## config.mk

```make
export PLATFORM = ihp-sg13g2
export DESIGN_NAME = benes_pipe_net
export DESIGN_NICKNAME = d
export VERILOG_FILES = /design/src/rtl/benes_pipe_net_pkg.sv /design/src/rtl/benes_stage.sv /design/src/rtl/benes_pipe_net.sv
export SDC_FILE = /design/constraint.sdc
export NUM_CORES = 1
export LEC_CHECK = 0
export BUFFER_PORTS_ARGS = -buffer_cell sg13g2_buf_2
export CORE_MARGIN = 20
export CORE_UTILIZATION = 30
export CTS_CLUSTER_DIAMETER = 60
export CTS_CLUSTER_SIZE = 8
export DETAILED_ROUTE_END_ITERATION = 10
export GPL_TIMING_DRIVEN = 0
export PLACE_DENSITY = 0.48
export SLEW_MARGIN = 15
export SYNTH_ARGS = -nofsm -noshare
export SYNTH_HDL_FRONTEND = slang
export SYNTH_SLANG_ARGS = --single-unit
```

## constraint.sdc

```tcl
create_clock -name clk -period 0.9 [get_ports clk]
set_input_delay 0.135 -clock clk [delete_from_list [all_inputs] [get_ports clk]]
set_output_delay 0.135 -clock clk [all_outputs]
set_load 0.01 [all_outputs]
```

## src/rtl/benes_pipe_net_pkg.sv

```systemverilog
// rtl/benes_pipe_net_pkg.sv - shared sizes, lane type and Benes inter-stage routing helpers
package benes_pipe_net_pkg;
   localparam int SIZE       = 8;
   localparam int DATA_WIDTH = 8;
   localparam int LAYER_NUM  = $clog2(SIZE);
   localparam int STAGE_NUM  = 2*LAYER_NUM-1;
   localparam int SWITCH_NUM = SIZE/2;
   localparam int MID_STAGE  = STAGE_NUM/2;
   localparam int CTRL_W     = STAGE_NUM*SWITCH_NUM;

   typedef logic [DATA_WIDTH-1:0] lane_t;

   function automatic int abs_int(input int v);
      return (v < 0) ? -v : v;
   endfunction

   function automatic int pow2(input int e);
      return 1 << e;
   endfunction

   function automatic int log2_int(input int v);
      int r;
      r = 0;
      while (pow2(r) < v) r++;
      return r;
   endfunction

   // Input port of stage+1 fed by output port p_out of stage, for any power-of-two size.
   function automatic int link(input int size, input int stage, input int p_out);
      int mid;
      int layer;
      int rows;
      int sub;
      int res;
      mid   = (2*log2_int(size)-1)/2;
      layer = mid - abs_int(stage-mid);
      rows  = size >> layer;
      sub   = p_out / rows;
      if (stage < mid)
         res = (p_out%rows)/2 + (rows/2)*(2*sub + p_out%2);
      else if (sub%2 == 0)
         res = (p_out%rows)*2 + sub*rows;
      else
         res = (p_out%rows)*2 + (sub-1)*rows + 1;
      return res;
   endfunction
endpackage

```

## src/rtl/benes_stage.sv

```systemverilog
// rtl/benes_stage.sv - one column of 2x2 switches followed by its hold-enabled pipeline register
module benes_stage
   import benes_pipe_net_pkg::*;
#(
   parameter int SIZE       = 8,
   parameter int DATA_WIDTH = 8
) (
   input  logic                       clk,
   input  logic                       rst,
   input  logic                       hold,
   input  logic                       in_valid,
   input  logic [SIZE*DATA_WIDTH-1:0] in_data,
   input  logic [SIZE/2-1:0]          ctrl,
   output logic                       out_valid,
   output logic [SIZE*DATA_WIDTH-1:0] out_data
);
   localparam int SW = SIZE/2;

   logic [SIZE*DATA_WIDTH-1:0] sw_data;

   always_comb begin
      sw_data = in_data;
      for (int j = 0; j < SW; j++) begin
         if (ctrl[j]) begin
            sw_data[2*j*DATA_WIDTH +: DATA_WIDTH]     = in_data[(2*j+1)*DATA_WIDTH +: DATA_WIDTH];
            sw_data[(2*j+1)*DATA_WIDTH +: DATA_WIDTH] = in_data[2*j*DATA_WIDTH +: DATA_WIDTH];
         end
      end
   end

   always_ff @(posedge clk) begin
      if (rst) begin
         out_valid <= 1'b0;
         out_data  <= '0;
      end else if (!hold) begin
         out_valid <= in_valid;
         out_data  <= sw_data;
      end
   end
endmodule

```

## src/rtl/benes_pipe_net.sv

```systemverilog
// rtl/benes_pipe_net.sv - pipelined Benes permutation network with whole-pipe stall and per-beat control
module benes_pipe_net
   import benes_pipe_net_pkg::*;
#(
   parameter  int SIZE       = benes_pipe_net_pkg::SIZE,
   parameter  int DATA_WIDTH = benes_pipe_net_pkg::DATA_WIDTH,
   localparam int LAYER_NUM  = $clog2(SIZE),
   localparam int STAGE_NUM  = 2*LAYER_NUM-1,
   localparam int SWITCH_NUM = SIZE/2,
   localparam int CTRL_W     = STAGE_NUM*SWITCH_NUM,
   localparam int OCC_W      = $clog2(STAGE_NUM+1)
) (
   input  logic                       clk,
   input  logic                       rst,
   input  logic                       in_valid,
   output logic                       in_ready,
   input  logic [SIZE*DATA_WIDTH-1:0] in_data,
   output logic                       out_valid,
   input  logic                       out_ready,
   output logic [SIZE*DATA_WIDTH-1:0] out_data,
   input  logic                       cfg_wr,
   input  logic [CTRL_W-1:0]          cfg_word,
   output logic [CTRL_W-1:0]          cfg_q,
   output logic [OCC_W-1:0]           occupancy
);
   // Control bits still owed to downstream stages, packed stage after stage, lowest stage first.
   localparam int REST_TOT = SWITCH_NUM*STAGE_NUM*(STAGE_NUM-1)/2;

   logic [SIZE*DATA_WIDTH-1:0] st_in    [STAGE_NUM];
   logic [SIZE*DATA_WIDTH-1:0] st_out   [STAGE_NUM];
   logic                       st_vin   [STAGE_NUM];
   logic                       st_vout  [STAGE_NUM];
   logic [SWITCH_NUM-1:0]      st_ctrl  [STAGE_NUM];
   logic [REST_TOT-1:0]        rest_d;
   logic [REST_TOT-1:0]        rest_q;
   logic                       stall;
   logic                       accept;
   logic                       emit;

   assign out_valid = st_vout[STAGE_NUM-1];
   assign out_data  = st_out[STAGE_NUM-1];
   assign stall     = out_valid && !out_ready;
   assign in_ready  = !stall;
   assign accept    = in_valid && in_ready;
   assign emit      = out_valid && out_ready;

   assign st_vin[0] = in_valid;
   assign st_in[0]  = in_data;

   genvar s, p;
   generate
      for (s = 0; s < STAGE_NUM; s++) begin : g_stage
         localparam int REST_W = (STAGE_NUM-1-s)*SWITCH_NUM;
         localparam int OFF    = SWITCH_NUM*(s*(STAGE_NUM-1) - (s*(s-1))/2);
         localparam int PREV   = SWITCH_NUM*((s-1)*(STAGE_NUM-1) - ((s-1)*(s-2))/2);

         if (s == 0) begin : g_first
            assign st_ctrl[0]             = cfg_q[SWITCH_NUM-1:0];
            assign rest_d[0 +: REST_W]    = cfg_q[CTRL_W-1:SWITCH_NUM];
         end else begin : g_next
            assign st_ctrl[s] = rest_q[PREV +: SWITCH_NUM];
            if (REST_W > 0) begin : g_rest
               assign rest_d[OFF +: REST_W] = rest_q[PREV+SWITCH_NUM +: REST_W];
            end
            assign st_vin[s] = st_vout[s-1];
            for (p = 0; p < SIZE; p++) begin : g_link
               localparam int L = link(SIZE, s-1, p);
               assign st_in[s][L*DATA_WIDTH +: DATA_WIDTH] = st_out[s-1][p*DATA_WIDTH +: DATA_WIDTH];
            end
         end

         benes_stage #(
            .SIZE       (SIZE),
            .DATA_WIDTH (DATA_WIDTH)
         ) u_stage (
            .clk       (clk),
            .rst       (rst),
            .hold      (stall),
            .in_valid  (st_vin[s]),
            .in_data   (st_in[s]),
            .ctrl      (st_ctrl[s]),
            .out_valid (st_vout[s]),
            .out_data  (st_out[s])
         );
      end
   endgenerate

   always_ff @(posedge clk) begin
      if (!stall) rest_q <= rest_d;
   end

   always_ff @(posedge clk) begin
      if (rst) begin
         cfg_q <= '0;
      end else if (cfg_wr) begin
         cfg_q <= cfg_word;
      end
   end

   always_ff @(posedge clk) begin
      if (rst) begin
         occupancy <= '0;
      end else if (accept && !emit) begin
         occupancy <= occupancy + OCC_W'(1);
      end else if (emit && !accept) begin
         occupancy <= occupancy - OCC_W'(1);
      end
   end
endmodule

```

== After elaboration in Yosys (flattened, before gate mapping) ==
Cells that the tools add are included.
Operators by class
  add/sub/neg operators: 2
  multiply operators: 0
  div/mod/pow operators: 0
  magnitude comparators: 0
  equal/unequal tests: 0
  shift operators: 0
  muxes and demuxes: 22
  bitwise operators: 0
  reduce and logical (&&, ||, !) cells: 10
Operators with widths (number)
  2-to-1 mux 16 bit: 20
  2-to-1 mux 3 bit: 2
  logical AND 1 bit: 5
  logical NOT 1 bit: 4
  adder 3 x 1 -> 3 bit (second input constant): 1
  subtractor 3 x 1 -> 3 bit (second input constant): 1
  nonzero test 2 bit: 1
Word-level totals
  bits in registers: 388
  latch bits: 0
  memory bits (writable): 0
  bits in read-only memories: 0
  input port bits: 89
  output and inout bits: 89
  word-level logic and storage cells: 47
  memories kept: 0

== Logic depth before layout (Yosys ltp) ==
Gate-level depths: netlist (run 1).
  word-level depth: 8
  gate-level depth with buffers: 8
  mapped depth without buffers: 4

== Modules after synthesis ==
Synthesis (run 1) repeated with hierarchy kept, for this count alone.
Second synthesis, totals
  cells, all modules: 1966
  area total of the unflattened synthesis: 38106.0 um^2
By module, submodules not included
  benes_stage: times used 5, cells an instance 355, area an instance 6691.5 um^2, seq. area each 3184.3 um^2
  benes_pipe_net: times used 1, cells an instance 191, area an instance 4648.5 um^2, seq. area each 3086.3 um^2

== Worst setup path before layout (run 1) ==
Ideal clock, no wire load.
  path kind: flip-flop to flip-flop
  start point: register g_stage[4].u_stage.out_valid
  end point: register rest_q[31]
  library setup time: 0.118 ns
  data arrival time: 0.833 ns
  data required time: 0.782 ns
  slack: -0.050 ns
  stages on the path, launching flop included: 8
  buffers on the path: 4
  period minus slack after synthesis: 0.950 ns
  path through: dfrbpq_1 -> nor2b_2 -> buf_8 -> inv_4 -> buf_16 -> buf_16 -> buf_16 -> mux2_1
Between the ends
  longest elaborated chain between the ends: 1
RTL lines
  start: declaration: RTL line benes_stage.sv:14  | output logic out_valid,
  start signal: assignment: RTL line benes_stage.sv:36  | out_valid <= in_valid;
  logical AND 1 bit: RTL line benes_pipe_net.sv:42  | assign stall = out_valid && !out_ready;
  end signal: assignment: RTL line benes_pipe_net.sv:89  | if (!stall) rest_q <= rest_d;
  end: declaration: RTL line benes_pipe_net.sv:35  | logic [REST_TOT-1:0] rest_q;
No other way between the ends.
A chain may end at the register's enable or synchronous reset.

== Final worst setup path (run 1) ==
  start point: register g_stage[4].u_stage.out_valid
  end point: register g_stage[2].u_stage.out_data[9]
Between the ends
  longest elaborated chain between the ends: 1
RTL lines
  logical AND 1 bit: RTL line benes_pipe_net.sv:42
  end signal: assignment: RTL line benes_stage.sv:37  | out_data <= sw_data;
  end: declaration: RTL line benes_stage.sv:15  | output logic [SIZE*DATA_WIDTH-1:0] out_data
No other way between the ends.

==> flow_results.xml, run 1 <==
<?xml version="1.0" encoding="UTF-8"?>
<metrics>
  <group name="status">
    <metric name="run_status" unit="">complete, but fails checks</metric>
    <metric name="violations" unit="">max-fanout violations, negative setup slack</metric>
  </group>
  <group name="route">
    <metric name="drt-initial-drc-count" unit="">619</metric>
    <metric name="detail_route.drc_violations" unit="">0</metric>
    <metric name="drt_wl_total" unit="mm">87.0</metric>
    <metric name="drt-wirelength-per-cell" unit="um">30.4</metric>
    <metric name="route.layer.metal2.wl" unit="mm">47.4</metric>
    <metric name="via_count_of_the_routed_design" unit="">15200</metric>
    <metric name="drt-vias-per-instance" unit="">5.30</metric>
    <metric name="drtPass1Iterations" unit="">4</metric>
    <metric name="ant_nets" unit="">0</metric>
    <metric name="metal4_wirelength" unit="mm">1.35</metric>
    <metric name="metal3_wirelength" unit="mm">38.3</metric>
  </group>
  <group name="logic_synthesis">
    <metric name="synth_area_leader_cell" unit="">sg13g2_dfrbpq_1</metric>
    <metric name="synth_top_cells_by_area" unit="">sg13g2_dfrbpq_1, sg13g2_mux2_1, sg13g2_nor2_1</metric>
    <metric name="ys_ff_latch" unit="">388</metric>
    <metric name="synth_top_area_share" unit="%">52.2</metric>
    <metric name="cells_after_synthesis" unit="">1961</metric>
    <metric name="yosys_warnings" unit="">1</metric>
    <metric name="netlist_area" unit="um2">36400</metric>
    <metric name="synthDistinctLibCells" unit="">23</metric>
    <metric name="synth_seq_area_share" unit="%">52.2</metric>
    <metric name="syn_avg_cell_area" unit="um2">18.6</metric>
  </group>
  <group name="setup_path">
    <metric name="timing.reg2reg.setup_slack" unit="ns">-0.32</metric>
    <metric name="cp_cell_sequence" unit="">nor2b_2, buf_8, inv_16, buf_16, buf_16, buf_1, buf_16, buf_8, buf_2, nor2_1, nor3_1</metric>
    <metric name="reg_to_reg_endpoint" unit="">g_stage[2].u_stage.out_data[9]$_SDFFE_PP0N_</metric>
    <metric name="timing_worst_setup_path_type" unit="">reg -&gt; reg</metric>
    <metric name="worst_path_max_delay_cell" unit="">sg13g2_dfrbpq_2</metric>
    <metric name="worst_ep_required_time" unit="ns">1.11</metric>
    <metric name="critical_path_peak_fanout" unit="">8</metric>
    <metric name="r2r-start" unit="">g_stage[4].u_stage.out_valid$_SDFFE_PP0N_</metric>
    <metric name="crit_top_cell" unit="">sg13g2_buf_16</metric>
    <metric name="critical_path_sink_type" unit="">flip-flop</metric>
    <metric name="critPathMaxStageDelay" unit="ns">0.18</metric>
    <metric name="worst_ep_arrival_time" unit="ns">1.43</metric>
    <metric name="reg2regPathDepth" unit="">11</metric>
    <metric name="start_kind" unit="">flip-flop</metric>
  </group>
  <group name="die">
    <metric name="n_tap_cell" unit="">0</metric>
    <metric name="rows" unit="">91</metric>
    <metric name="area_of_the_die" unit="um2">151000</metric>
    <metric name="chip_width" unit="um">389</metric>
    <metric name="chipHeight" unit="um">389</metric>
    <metric name="num_io_pins" unit="">178</metric>
    <metric name="core_area" unit="um2">120000</metric>
    <metric name="floorplan.initialDensity" unit="%">30.4</metric>
  </group>
  <group name="worst_hold_path">
    <metric name="hold-path-endpoint" unit="">g_stage[0].u_stage.out_data[30]$_SDFFE_PP0N_</metric>
    <metric name="hold_depth" unit="">4</metric>
    <metric name="hp-start" unit="">in_data[22]</metric>
    <metric name="hold_path.class" unit="">in -&gt; reg</metric>
  </group>
  <group name="grt">
    <metric name="grt_max_degree" unit="">17</metric>
    <metric name="antenna_found_initial" unit="">0</metric>
    <metric name="grt-ovfl-total" unit="">0</metric>
    <metric name="grt_overall_usage" unit="%">7.50</metric>
    <metric name="grt_pass1_wl" unit="mm">127</metric>
    <metric name="via_count_of_the_first_global_routing_pass" unit="">16700</metric>
  </group>
  <group name="sta">
    <metric name="slew-limit-headroom" unit="%">84.3</metric>
    <metric name="final_worst_path_cycle_share" unit="%">135</metric>
    <metric name="min_period" unit="ns">1.22</metric>
    <metric name="hold_violations" unit="">0</metric>
    <metric name="maxSlewViolCount" unit="">0</metric>
    <metric name="timing.final.ws_setup" unit="ns">-0.319</metric>
    <metric name="number_of_setup_violations_in_the_final_report" unit="">367</metric>
    <metric name="fin_worst_hold_slack" unit="ns">0.0945</metric>
    <metric name="tightest_slew" unit="ns">0.394</metric>
    <metric name="setup_skew" unit="ns">0.00897</metric>
    <metric name="fin_tns_setup" unit="ns">-74.82</metric>
    <metric name="drv_fanout" unit="">1</metric>
    <metric name="setup_repair_after_global_routing_missed_its_margin" unit="">yes</metric>
    <metric name="achievable-frequency" unit="GHz">0.821</metric>
  </group>
  <group name="placement">
    <metric name="placedInstanceArea" unit="um2">41800</metric>
    <metric name="gpl.final_weighted_congestion" unit="">0.517</metric>
    <metric name="port-buffer-count" unit="">175</metric>
    <metric name="dpl.hpwl" unit="mm">70.6</metric>
    <metric name="number_of_instances_in_the_placed_design" unit="">2660</metric>
  </group>
  <group name="cells_and_area">
    <metric name="final_nets" unit="">2891</metric>
    <metric name="antennaDiodeCount" unit="">0</metric>
    <metric name="postLayoutCellArea" unit="um2">49900</metric>
    <metric name="instances_no_fill" unit="">2860</metric>
    <metric name="fillerInstances" unit="">7274</metric>
    <metric name="final_layout_size_suffix_gt1_share" unit="%">23.6</metric>
    <metric name="area.growth.synth_to_final" unit="%">36.9</metric>
  </group>
  <group name="power">
    <metric name="cellLeakagePower" unit="uW">4.74</metric>
    <metric name="ir_worst_vdd" unit="mV">11.2</metric>
    <metric name="power_density" unit="nW/um2">1040</metric>
  </group>
  <group name="clocking">
    <metric name="clock_tree_from_tritoncts" unit="">built</metric>
    <metric name="insertion_delay" unit="ns">0.34</metric>
    <metric name="root_buffer" unit="">sg13g2_buf_16</metric>
    <metric name="total_clock_buffers_created_by_cts" unit="">83</metric>
    <metric name="clk_transition_reported_paths" unit="ns">0.02</metric>
    <metric name="cts-htree-levels" unit="">4</metric>
    <metric name="clockBufferDepth" unit="">3</metric>
    <metric name="number_of_clock_sinks_seen_by_cts" unit="">388</metric>
  </group>
  <group name="job">
    <metric name="maxCapViolCount" unit="">0</metric>
  </group>
</metrics>
-- synth_stat cells (all sizes together) --
cell type / number
nor2: 642
dfrbpq: 388
mux2: 360
nor3: 320
buf: 162
nand2: 28
a21oi: 26
nand2b: 21
inv: 2
nand3: 2
nand3b: 2
nor2b: 2
xnor2: 2
a21o: 1
o21ai: 1
or3: 1
tiehi: 1
-- metrics by stage --
stage	total power (uW)	utilization [%]	setup WS [ns]
after detailed placement	27700	35.0	-0.935
after global placement	27600	34.1	-0.163
final	52000	41.7	-0.319
after global routing	53300	41.7	-0.431
after floorplan	26600	-	-0.0133
after CTS	52200	41.1	-0.385
-- sequential cells by signal, indices dropped and copies added (netlist names) --
name                       count
occupancy                      3
g_stage.u_stage.out_data     320
rest_q                        40
g_stage.u_stage.out_valid      5
cfg_q                         20
-- cell families after synthesis --
family	Yosys count	synth area share, %
buf+inv	164	7.06
flops	388	52.2
simple gates	1018	22.0
compound gates	28	0.707
other cells	1	0.0199
mux	360	17.9
xor+xnor	2	0.0797
-- worst max-delay path by stage --
stage	from	endpoint	slack (ns)	cells past startpoint
after floorplan	g_stage[4].u_stage.out_valid$_SDFFE_PP0N_	rest_q[31]$_DFFE_PN_	-0.01	7
after global placement	rst	cfg_q[4]$_SDFFE_PP0P_	-0.16	4
after detailed placement	g_stage[4].u_stage.out_valid$_SDFFE_PP0N_	g_stage[0].u_stage.out_data[5]$_SDFFE_PP0N_	-0.94	10
after CTS	g_stage[4].u_stage.out_valid$_SDFFE_PP0N_	in_ready	-0.38	7
after global routing	g_stage[4].u_stage.out_valid$_SDFFE_PP0N_	in_ready	-0.43	7
final	g_stage[4].u_stage.out_valid$_SDFFE_PP0N_	g_stage[2].u_stage.out_data[9]$_SDFFE_PP0N_	-0.32	11
-- worst max-delay path: cells and delay by family (launching register included) --
family / cells / cell delay (ns)
flops: 1 / 0.18
buf+inv: 8 / 0.66
simple gates: 3 / 0.24
-- layer usage --
layer | up-vias | track usage, % | part of all wire (%)
Metal3 | 97 | 12.3 | 44
Metal1 | 8303 | - | -
Metal2 | 6769 | 18.2 | 54
Metal4 | 0 | 0.0556 | 1.5
Metal5 | - | 0 | 0
-- where the power goes --
group	switching (uW)	internal [uW]
registers	461	24400
clock network	6940	17300
logic	1420	1450
total	8820	43100
-- placed cells by master, fill, tap and decap left out, types with 7 or more instances in the layout --
master | Yosys | layout
sg13g2_nor3_1 | 320 | 302
sg13g2_buf_1 | 37 | 105
sg13g2_tiehi | 1 | 388
sg13g2_nand2b_1 | 21 | 21
sg13g2_nor2_1 | 642 | 524
sg13g2_dfrbpq_1 | 388 | 387
sg13g2_nor2_2 | 0 | 118
sg13g2_a21oi_1 | 26 | 25
sg13g2_dlygate4sd3_1 | 0 | 21
sg13g2_inv_1 | 1 | 16
sg13g2_buf_16 | 7 | 143
sg13g2_inv_2 | 0 | 12
sg13g2_mux2_1 | 360 | 358
sg13g2_buf_8 | 43 | 65
sg13g2_nor3_2 | 0 | 18
sg13g2_inv_4 | 1 | 7
sg13g2_buf_2 | 24 | 225
sg13g2_nand2_1 | 28 | 28
sg13g2_buf_4 | 51 | 81
-- cell type report --
cell class,count,area (um2),share of cell area [%]
Sequential cell,388,19000,38.1
Multi-Input combinational cell,1408,15400,30.9
Clock buffer,109,4840,9.70
Timing Repair Buffer,372,4810,9.65
Tie cell,388,2820,5.65
Buffer,159,2690,5.40
Clock inverter,34,245,0.491
Inverter,2,39.9,0.0800
-- timing repair --
action,in CTS,in global routing
endpoints found under the hold margin,21,0
setup buffers,32,7
gates cloned,0,0
pin swaps,12,3
hold buffers,21,0
endpoints found under the setup margin,385,377
gates resized for setup,314,77
No activity file was read; power rests on OpenSTA's default activity.
==> run 2, diff against run 1 <==
Settings changed: CORE_ASPECT_RATIO set to 1.75, CORE_MARGIN 20 to 25, CTS_CLUSTER_DIAMETER 60 to 150.
==> flow_results.xml, run 2 (same netlist as run 1, synthesis figures left out) <==
<?xml version="1.0" encoding="UTF-8"?>
<metrics>
  <group name="die">
    <metric name="floorplan.initialDensity" unit="%">30.3</metric>
    <metric name="num_io_pins" unit="">178</metric>
    <metric name="chipHeight" unit="um">511</metric>
    <metric name="area_of_the_die" unit="um2">160000</metric>
    <metric name="n_tap_cell" unit="">0</metric>
    <metric name="chip_width" unit="um">313</metric>
    <metric name="core_area" unit="um2">120000</metric>
    <metric name="rows" unit="">121</metric>
  </group>
  <group name="setup_path">
    <metric name="timing_worst_setup_path_type" unit="">reg -&gt; reg</metric>
    <metric name="cp_cell_sequence" unit="">nor2b_2, buf_8, inv_16, buf_16, buf_16, buf_2, buf_8, buf_8, buf_8, buf_16, nor2_1, nor3_1</metric>
    <metric name="critical_path_depth" unit="">12</metric>
    <metric name="worst_ep_arrival_time" unit="ns">1.37</metric>
    <metric name="critPathMaxStageDelay" unit="ns">0.18</metric>
    <metric name="reg2regPathDepth" unit="">12</metric>
    <metric name="crit_top_cell" unit="">sg13g2_buf_8</metric>
    <metric name="cp.buffers_inverters" unit="">9</metric>
    <metric name="worst_ep_required_time" unit="ns">1.07</metric>
    <metric name="critical_path_sink_type" unit="">flip-flop</metric>
    <metric name="start_kind" unit="">flip-flop</metric>
    <metric name="worst_path_dominant_cell_family" unit="">buffers and inverters</metric>
    <metric name="worst_path_max_delay_cell" unit="">sg13g2_dfrbpq_2</metric>
    <metric name="critical_path_peak_fanout" unit="">8</metric>
  </group>
  <group name="sta">
    <metric name="timing.final.ws_setup" unit="ns">-0.307</metric>
    <metric name="slew-limit-headroom" unit="%">86.2</metric>
    <metric name="min_period" unit="ns">1.21</metric>
    <metric name="final_worst_path_cycle_share" unit="%">134</metric>
    <metric name="tightest_slew" unit="ns">0.347</metric>
    <metric name="setup_skew" unit="ns">0.00613</metric>
    <metric name="hold_violations" unit="">0</metric>
    <metric name="achievable-frequency" unit="GHz">0.828</metric>
    <metric name="fin_worst_hold_slack" unit="ns">0.126</metric>
    <metric name="setup_repair_after_global_routing_missed_its_margin" unit="">yes</metric>
    <metric name="number_of_setup_violations_in_the_final_report" unit="">375</metric>
    <metric name="drv_fanout" unit="">0</metric>
    <metric name="maxSlewViolCount" unit="">0</metric>
  </group>
  <group name="clocking">
    <metric name="root_buffer" unit="">sg13g2_buf_16</metric>
    <metric name="clk_transition_reported_paths" unit="ns">0.03</metric>
    <metric name="number_of_clock_sinks_seen_by_cts" unit="">388</metric>
    <metric name="clockBufferDepth" unit="">3</metric>
    <metric name="insertion_delay" unit="ns">0.29</metric>
    <metric name="clock_tree_from_tritoncts" unit="">built</metric>
    <metric name="total_clock_buffers_created_by_cts" unit="">58</metric>
    <metric name="cts-htree-levels" unit="">3</metric>
  </group>
  <group name="grt">
    <metric name="via_count_of_the_first_global_routing_pass" unit="">16700</metric>
    <metric name="grt_max_degree" unit="">9</metric>
    <metric name="grt_pass1_wl" unit="mm">133</metric>
    <metric name="grt_overall_usage" unit="%">7.55</metric>
    <metric name="antenna_found_initial" unit="">0</metric>
    <metric name="grt-ovfl-total" unit="">0</metric>
  </group>
  <group name="placement">
    <metric name="gpl.final_weighted_congestion" unit="">0.533</metric>
    <metric name="number_of_instances_in_the_placed_design" unit="">2660</metric>
    <metric name="dpl.hpwl" unit="mm">75.6</metric>
    <metric name="port-buffer-count" unit="">175</metric>
  </group>
  <group name="route">
    <metric name="via_count_of_the_routed_design" unit="">15400</metric>
    <metric name="drtPass1Iterations" unit="">5</metric>
    <metric name="drt-vias-per-instance" unit="">5.49</metric>
    <metric name="metal4_wirelength" unit="mm">1.86</metric>
    <metric name="drt-wirelength-per-cell" unit="um">33.2</metric>
    <metric name="route.layer.metal2.wl" unit="mm">55.8</metric>
    <metric name="drt-initial-drc-count" unit="">673</metric>
    <metric name="ant_nets" unit="">0</metric>
    <metric name="detail_route.drc_violations" unit="">0</metric>
    <metric name="metal3_wirelength" unit="mm">35.6</metric>
    <metric name="drt_wl_total" unit="mm">93.3</metric>
  </group>
  <group name="worst_hold_path">
    <metric name="hold_path.class" unit="">in -&gt; reg</metric>
    <metric name="hold_depth" unit="">3</metric>
  </group>
  <group name="cells_and_area">
    <metric name="final_layout_size_suffix_gt1_share" unit="%">32.2</metric>
    <metric name="leading_registers_by_flop_count" unit="">g_stage.u_stage.out_data x320, rest_q x40, cfg_q x20</metric>
    <metric name="antennaDiodeCount" unit="">0</metric>
    <metric name="layout_commonest_cell" unit="">sg13g2_tiehi</metric>
    <metric name="area.growth.synth_to_final" unit="%">40.4</metric>
    <metric name="instances_no_fill" unit="">2810</metric>
    <metric name="largest_reg_flops" unit="">320</metric>
    <metric name="final_nets" unit="">2893</metric>
    <metric name="top_reg_by_flops" unit="">g_stage.u_stage.out_data</metric>
    <metric name="final_core_utilization" unit="%">42.6</metric>
    <metric name="mostFrequentLayoutCells" unit="">sg13g2_tiehi, sg13g2_dfrbpq_1, sg13g2_mux2_1</metric>
  </group>
  <group name="job">
    <metric name="maxCapViolCount" unit="">0</metric>
  </group>
  <group name="status">
    <metric name="run_status" unit="">complete, but fails checks</metric>
    <metric name="violations" unit="">negative setup slack</metric>
  </group>
  <group name="power">
    <metric name="cellLeakagePower" unit="uW">4.71</metric>
    <metric name="design_power_total" unit="uW">43900</metric>
    <metric name="ir_worst_vdd" unit="mV">13.6</metric>
    <metric name="power_density" unit="nW/um2">858</metric>
  </group>
</metrics>
## run 2: cell types whose count changed in the layout (fill, tap and decap cells not counted), sizes merged
cell / change
buf: -17
inv: -33
## run 2: per-stage QoR
step / area [um2] / worst slack [ns] / TNS, ns
2_1_floorplan: 39300 / -0.0133 / -0.294
3_3_place_gp: 40800 / -0.217 / -40.99
3_5_place_dp: 41800 / -1.01 / -254.23
4_1_cts: 49700 / -0.352 / -92.48
5_1_grt: 51200 / -0.404 / -100.77
6_report: 51200 / -0.307 / -69.56
## run 2: tightest hold or removal path: stages
cell           delay (ns)
sg13g2_buf_2         0.09
sg13g2_buf_1         0.11
sg13g2_nor3_1        0.05
## run 2: cell type report
| type | instances | area, um2 |
|---|---|---|
| Clock buffer | 65 | 2950 |
| Timing Repair Buffer | 403 | 6370 |
| Sequential cell | 388 | 19000 |
| Inverter | 2 | 39.9 |
| Tie cell | 388 | 2820 |
| Buffer | 155 | 3280 |
| Clock inverter | 1 | 10.9 |
| Multi-Input combinational cell | 1408 | 16700 |
| Fill cell | 7240 | 68900 |
## run 2: what timing repair did
item / in CTS / in global routing
hold buffers: 21 / 0
hold endpoints to repair: 21 / 0
setup endpoints to repair: 384 / 386
pin swaps: 65 / 55
setup buffers: 56 / 16
resized for setup: 588 / 217
## run 2: final timing paths
kind                                               startpoint                                           end  slack, ns
setup / recovery    g_stage[4].u_stage.out_valid$_SDFFE_PP0N_  g_stage[2].u_stage.out_data[51]$_SDFFE_PP0N_      -0.31
setup reg to reg    g_stage[4].u_stage.out_valid$_SDFFE_PP0N_  g_stage[2].u_stage.out_data[51]$_SDFFE_PP0N_      -0.31
hold reg to reg   g_stage[4].u_stage.out_data[0]$_SDFFE_PP0N_   g_stage[4].u_stage.out_data[0]$_SDFFE_PP0N_       0.29
hold / removal                                            rst  g_stage[1].u_stage.out_data[14]$_SDFFE_PP0N_       0.13
## run 2: report_power, final
part / internal (uW) / switching [uW]
sequential: 24300 / 519
combinational: 1570 / 1540
clock: 10500 / 5420
## run 2: routing by layer
layer	share of wire, %	GRT usage [%]
Metal3	38	10.3
Metal5	0	0
Metal4	2.0	0.173
Metal2	60	20.8
==> run 3, diff against run 2 <==
Settings changed: ABC_AREA set to 1.
==> flow_results.xml, run 3 <==
<?xml version="1.0" encoding="UTF-8"?>
<metrics>
  <group name="status">
    <metric name="run_status" unit="">complete, but fails checks</metric>
    <metric name="violations" unit="">max-fanout violations, negative setup slack</metric>
  </group>
  <group name="cells_and_area">
    <metric name="final_layout_size_suffix_gt1_share" unit="%">21.9</metric>
    <metric name="top_reg_by_flops" unit="">g_stage.u_stage.out_data</metric>
    <metric name="largest_reg_flops" unit="">320</metric>
    <metric name="layout_commonest_cell" unit="">sg13g2_o21ai_1</metric>
    <metric name="final_core_utilization" unit="%">40.6</metric>
    <metric name="instances_no_fill" unit="">2921</metric>
    <metric name="multi_input_comb_area" unit="um2">13700</metric>
    <metric name="final_nets" unit="">3000</metric>
    <metric name="mostFrequentLayoutCells" unit="">sg13g2_o21ai_1, sg13g2_tiehi, sg13g2_dfrbpq_1</metric>
    <metric name="area.growth.synth_to_final" unit="%">33.8</metric>
    <metric name="leading_registers_by_flop_count" unit="">g_stage.u_stage.out_data x320, rest_q x40, cfg_q x20</metric>
    <metric name="fillerInstances" unit="">7122</metric>
    <metric name="seqCellArea" unit="um2">19000</metric>
  </group>
  <group name="die">
    <metric name="floorplan.initialDensity" unit="%">30.3</metric>
    <metric name="rows" unit="">119</metric>
    <metric name="area_of_the_die" unit="um2">156000</metric>
    <metric name="core_area" unit="um2">116000</metric>
    <metric name="n_tap_cell" unit="">0</metric>
    <metric name="chipHeight" unit="um">504</metric>
    <metric name="chip_width" unit="um">309</metric>
    <metric name="num_io_pins" unit="">178</metric>
  </group>
  <group name="setup_path">
    <metric name="worst_path_max_delay_cell" unit="">sg13g2_dfrbpq_2</metric>
    <metric name="crit_top_cell" unit="">sg13g2_buf_16</metric>
    <metric name="critical_path_sink_type" unit="">primary output</metric>
    <metric name="critical_path_depth" unit="">9</metric>
    <metric name="worst_path_dominant_cell_family" unit="">buffers and inverters</metric>
    <metric name="cp.buffers_inverters" unit="">8</metric>
    <metric name="timing_worst_setup_path_type" unit="">reg -&gt; out</metric>
    <metric name="reg2regPathDepth" unit="">12</metric>
    <metric name="timing.reg2reg.setup_slack" unit="ns">-0.28</metric>
    <metric name="cp_cell_sequence" unit="">inv_2, nor2_2, buf_8, inv_16, buf_16, buf_16, buf_16, buf_16, buf_8</metric>
    <metric name="start_kind" unit="">flip-flop</metric>
    <metric name="worst_ep_required_time" unit="ns">0.76</metric>
    <metric name="critPathMaxStageDelay" unit="ns">0.18</metric>
    <metric name="reg_to_reg_endpoint" unit="">g_stage[0].u_stage.out_data[63]$_SDFFE_PP0N_</metric>
    <metric name="critPathCapture" unit="">in_ready</metric>
    <metric name="critPathLaunch" unit="">g_stage[4].u_stage.out_valid$_SDFFE_PP0N_</metric>
    <metric name="worst_ep_arrival_time" unit="ns">1.06</metric>
    <metric name="critical_path_peak_fanout" unit="">5</metric>
    <metric name="r2r-start" unit="">g_stage[4].u_stage.out_valid$_SDFFE_PP0N_</metric>
  </group>
  <group name="sta">
    <metric name="maxSlewViolCount" unit="">0</metric>
    <metric name="fin_worst_hold_slack" unit="ns">0.0596</metric>
    <metric name="slew-limit-headroom" unit="%">82.4</metric>
    <metric name="achievable-frequency" unit="GHz">0.836</metric>
    <metric name="setup_repair_after_global_routing_missed_its_margin" unit="">yes</metric>
    <metric name="number_of_setup_violations_in_the_final_report" unit="">353</metric>
    <metric name="tightest_slew" unit="ns">0.441</metric>
    <metric name="hold_violations" unit="">0</metric>
    <metric name="setup_skew" unit="ns">0.00886</metric>
    <metric name="timing.final.ws_setup" unit="ns">-0.296</metric>
    <metric name="min_period" unit="ns">1.20</metric>
    <metric name="drv_fanout" unit="">1</metric>
    <metric name="final_worst_path_cycle_share" unit="%">133</metric>
  </group>
  <group name="clocking">
    <metric name="root_buffer" unit="">sg13g2_buf_16</metric>
    <metric name="total_clock_buffers_created_by_cts" unit="">58</metric>
    <metric name="clock_tree_from_tritoncts" unit="">built</metric>
    <metric name="cts-htree-levels" unit="">3</metric>
    <metric name="number_of_clock_sinks_seen_by_cts" unit="">388</metric>
    <metric name="clk_transition_reported_paths" unit="ns">0.02</metric>
    <metric name="insertion_delay" unit="ns">0.29</metric>
    <metric name="clockBufferDepth" unit="">3</metric>
  </group>
  <group name="power">
    <metric name="power_density" unit="nW/um2">995</metric>
    <metric name="cellLeakagePower" unit="uW">4.68</metric>
    <metric name="design_power_total" unit="uW">47000</metric>
    <metric name="ir_worst_vdd" unit="mV">36.2</metric>
  </group>
  <group name="grt">
    <metric name="grt-ovfl-total" unit="">0</metric>
    <metric name="grt_pass1_wl" unit="mm">138</metric>
    <metric name="via_count_of_the_first_global_routing_pass" unit="">17200</metric>
    <metric name="grt_max_degree" unit="">9</metric>
    <metric name="antenna_found_initial" unit="">1</metric>
    <metric name="grt_overall_usage" unit="%">8.03</metric>
  </group>
  <group name="logic_synthesis">
    <metric name="synth_top_cells_by_area" unit="">sg13g2_dfrbpq_1, sg13g2_o21ai_1, sg13g2_nand2b_1</metric>
    <metric name="portion_of_netlist_area_occupied_by_mux_cells" unit="%">0.206</metric>
    <metric name="synth-simple-area-share" unit="%">9.36</metric>
    <metric name="cells_after_synthesis" unit="">2055</metric>
    <metric name="synth.top_cells.by_count" unit="">sg13g2_o21ai_1, sg13g2_dfrbpq_1, sg13g2_nand2b_1, sg13g2_a21oi_1, sg13g2_a21oi_2</metric>
    <metric name="synth_flop_cell" unit="">sg13g2_dfrbpq_1</metric>
    <metric name="synthesized_area_fraction_occupied_by_ao_oa_aoi_and_oai_cells" unit="%">28.3</metric>
    <metric name="ys_ff_latch" unit="">388</metric>
    <metric name="yosys_warnings" unit="">1</metric>
    <metric name="synth_top_area_share" unit="%">53.9</metric>
    <metric name="synthDistinctLibCells" unit="">21</metric>
    <metric name="synth_area_leader_cell" unit="">sg13g2_dfrbpq_1</metric>
    <metric name="synth_seq_area_share" unit="%">53.9</metric>
    <metric name="combinational_family_with_the_most_area_after_synthesis" unit="">compound AO/OA/AOI/OAI gates</metric>
    <metric name="post_synth_xor_area_fraction" unit="%">0</metric>
    <metric name="netlist_area" unit="um2">35300</metric>
    <metric name="syn_avg_cell_area" unit="um2">17.2</metric>
    <metric name="yosys.cell_count.top_type" unit="">sg13g2_o21ai_1</metric>
  </group>
  <group name="placement">
    <metric name="gpl.final_weighted_congestion" unit="">0.518</metric>
    <metric name="dpl.hpwl" unit="mm">79.8</metric>
    <metric name="port-buffer-count" unit="">176</metric>
    <metric name="number_of_instances_in_the_placed_design" unit="">2797</metric>
    <metric name="dpl_worst_slack" unit="ns">-1.14</metric>
  </group>
  <group name="route">
    <metric name="drtPass1Iterations" unit="">4</metric>
    <metric name="detail_route.drc_violations" unit="">0</metric>
    <metric name="drt-vias-per-instance" unit="">5.96</metric>
    <metric name="ant_nets" unit="">0</metric>
    <metric name="drt-wirelength-per-cell" unit="um">33.4</metric>
    <metric name="drt-initial-drc-count" unit="">1326</metric>
    <metric name="drt_wl_total" unit="mm">97.6</metric>
    <metric name="via_count_of_the_routed_design" unit="">17400</metric>
  </group>
  <group name="job">
    <metric name="maxCapViolCount" unit="">0</metric>
  </group>
  <group name="worst_hold_path">
    <metric name="hold_path.class" unit="">in -&gt; reg</metric>
    <metric name="hp-start" unit="">cfg_word[3]</metric>
  </group>
</metrics>
## run 3: cell types whose count changed in the layout (fill, tap and decap cells not counted), moves of 220 or more
cell	change
sg13g2_nor2_2	-294
sg13g2_nor2_1	-322
sg13g2_mux2_1	-356
sg13g2_nand2b_1	+300
sg13g2_o21ai_1	+679
sg13g2_nor3_1	-220
## run 3: cell families after synthesis
kind of cell    Yosys count
compound gates         1049
buf+inv                 241
flops                   388
mux                       4
other cells               1
simple gates            372
## run 3: timing repair
item,CTS,global route
hold buffers,19,1
gates resized for setup,247,93
endpoints found under the setup margin,382,379
cloned,0,0
hold endpoints to repair,19,1
setup buffers,37,10
pin swaps,16,18
## run 3: worst min path at each step
stage                                                     end  slack (ns)  cells after the start
floorplan           g_stage[4].u_stage.out_valid$_SDFFE_PP0N_        0.18                      1
global placement    g_stage[4].u_stage.out_valid$_SDFFE_PP0N_        0.28                      2
detailed placement  g_stage[4].u_stage.out_valid$_SDFFE_PP0N_        0.28                      2
CTS                                     cfg_q[3]$_SDFFE_PP0P_      0.0006                      3
global route                            cfg_q[3]$_SDFFE_PP0P_       0.005                      3
finish                                  cfg_q[3]$_SDFFE_PP0P_        0.06                      3
## run 3: report_power, final
group | internal [uW] | switching [uW] | total (uW)
clock | 10500 | 5510 | 16000
combinational | 1930 | 2750 | 4680
sequential | 25300 | 978 | 26300
total | 37700 | 9240 | 47000
## run 3: final cells by class
cell class	count	share of cell area (%)
diodes	4	0.0461
plain buffers	180	6.41
clock buffers	65	6.24
clock inverters	1	0.0231
inverters	56	0.788
multi-input cells	1425	29.0
flip-flops and latches	388	40.3
tie cells	388	5.96
repair buffers	414	11.3
## run 3: worst reg2reg max path, delay by kind of cell, from the launching register on
family / cells / stage delay, ns
buffers and inverters: 9 / 0.64
and+or+nand+nor: 1 / 0.07
DFF: 1 / 0.18
AOI/OAI and AO/OA: 2 / 0.15
## run 3: per-layer routing
metal	vias to the layer above	routed length [um]	global-route usage, %
Metal1	8842	-	-
Metal3	448	35700	10.5
Metal2	8115	57700	22.3
Metal4	2	4180	0.525
Metal5	-	3	0
## run 3: through the flow
stage | TNS [ns] | instance area [um2]
final | -64.47 | 47200
after global routing | -100.98 | 47200
after CTS | -77.20 | 46500
after detailed placement | -275.10 | 41100
after global placement | -36.48 | 39800
after floorplan | -0.662 | 38200
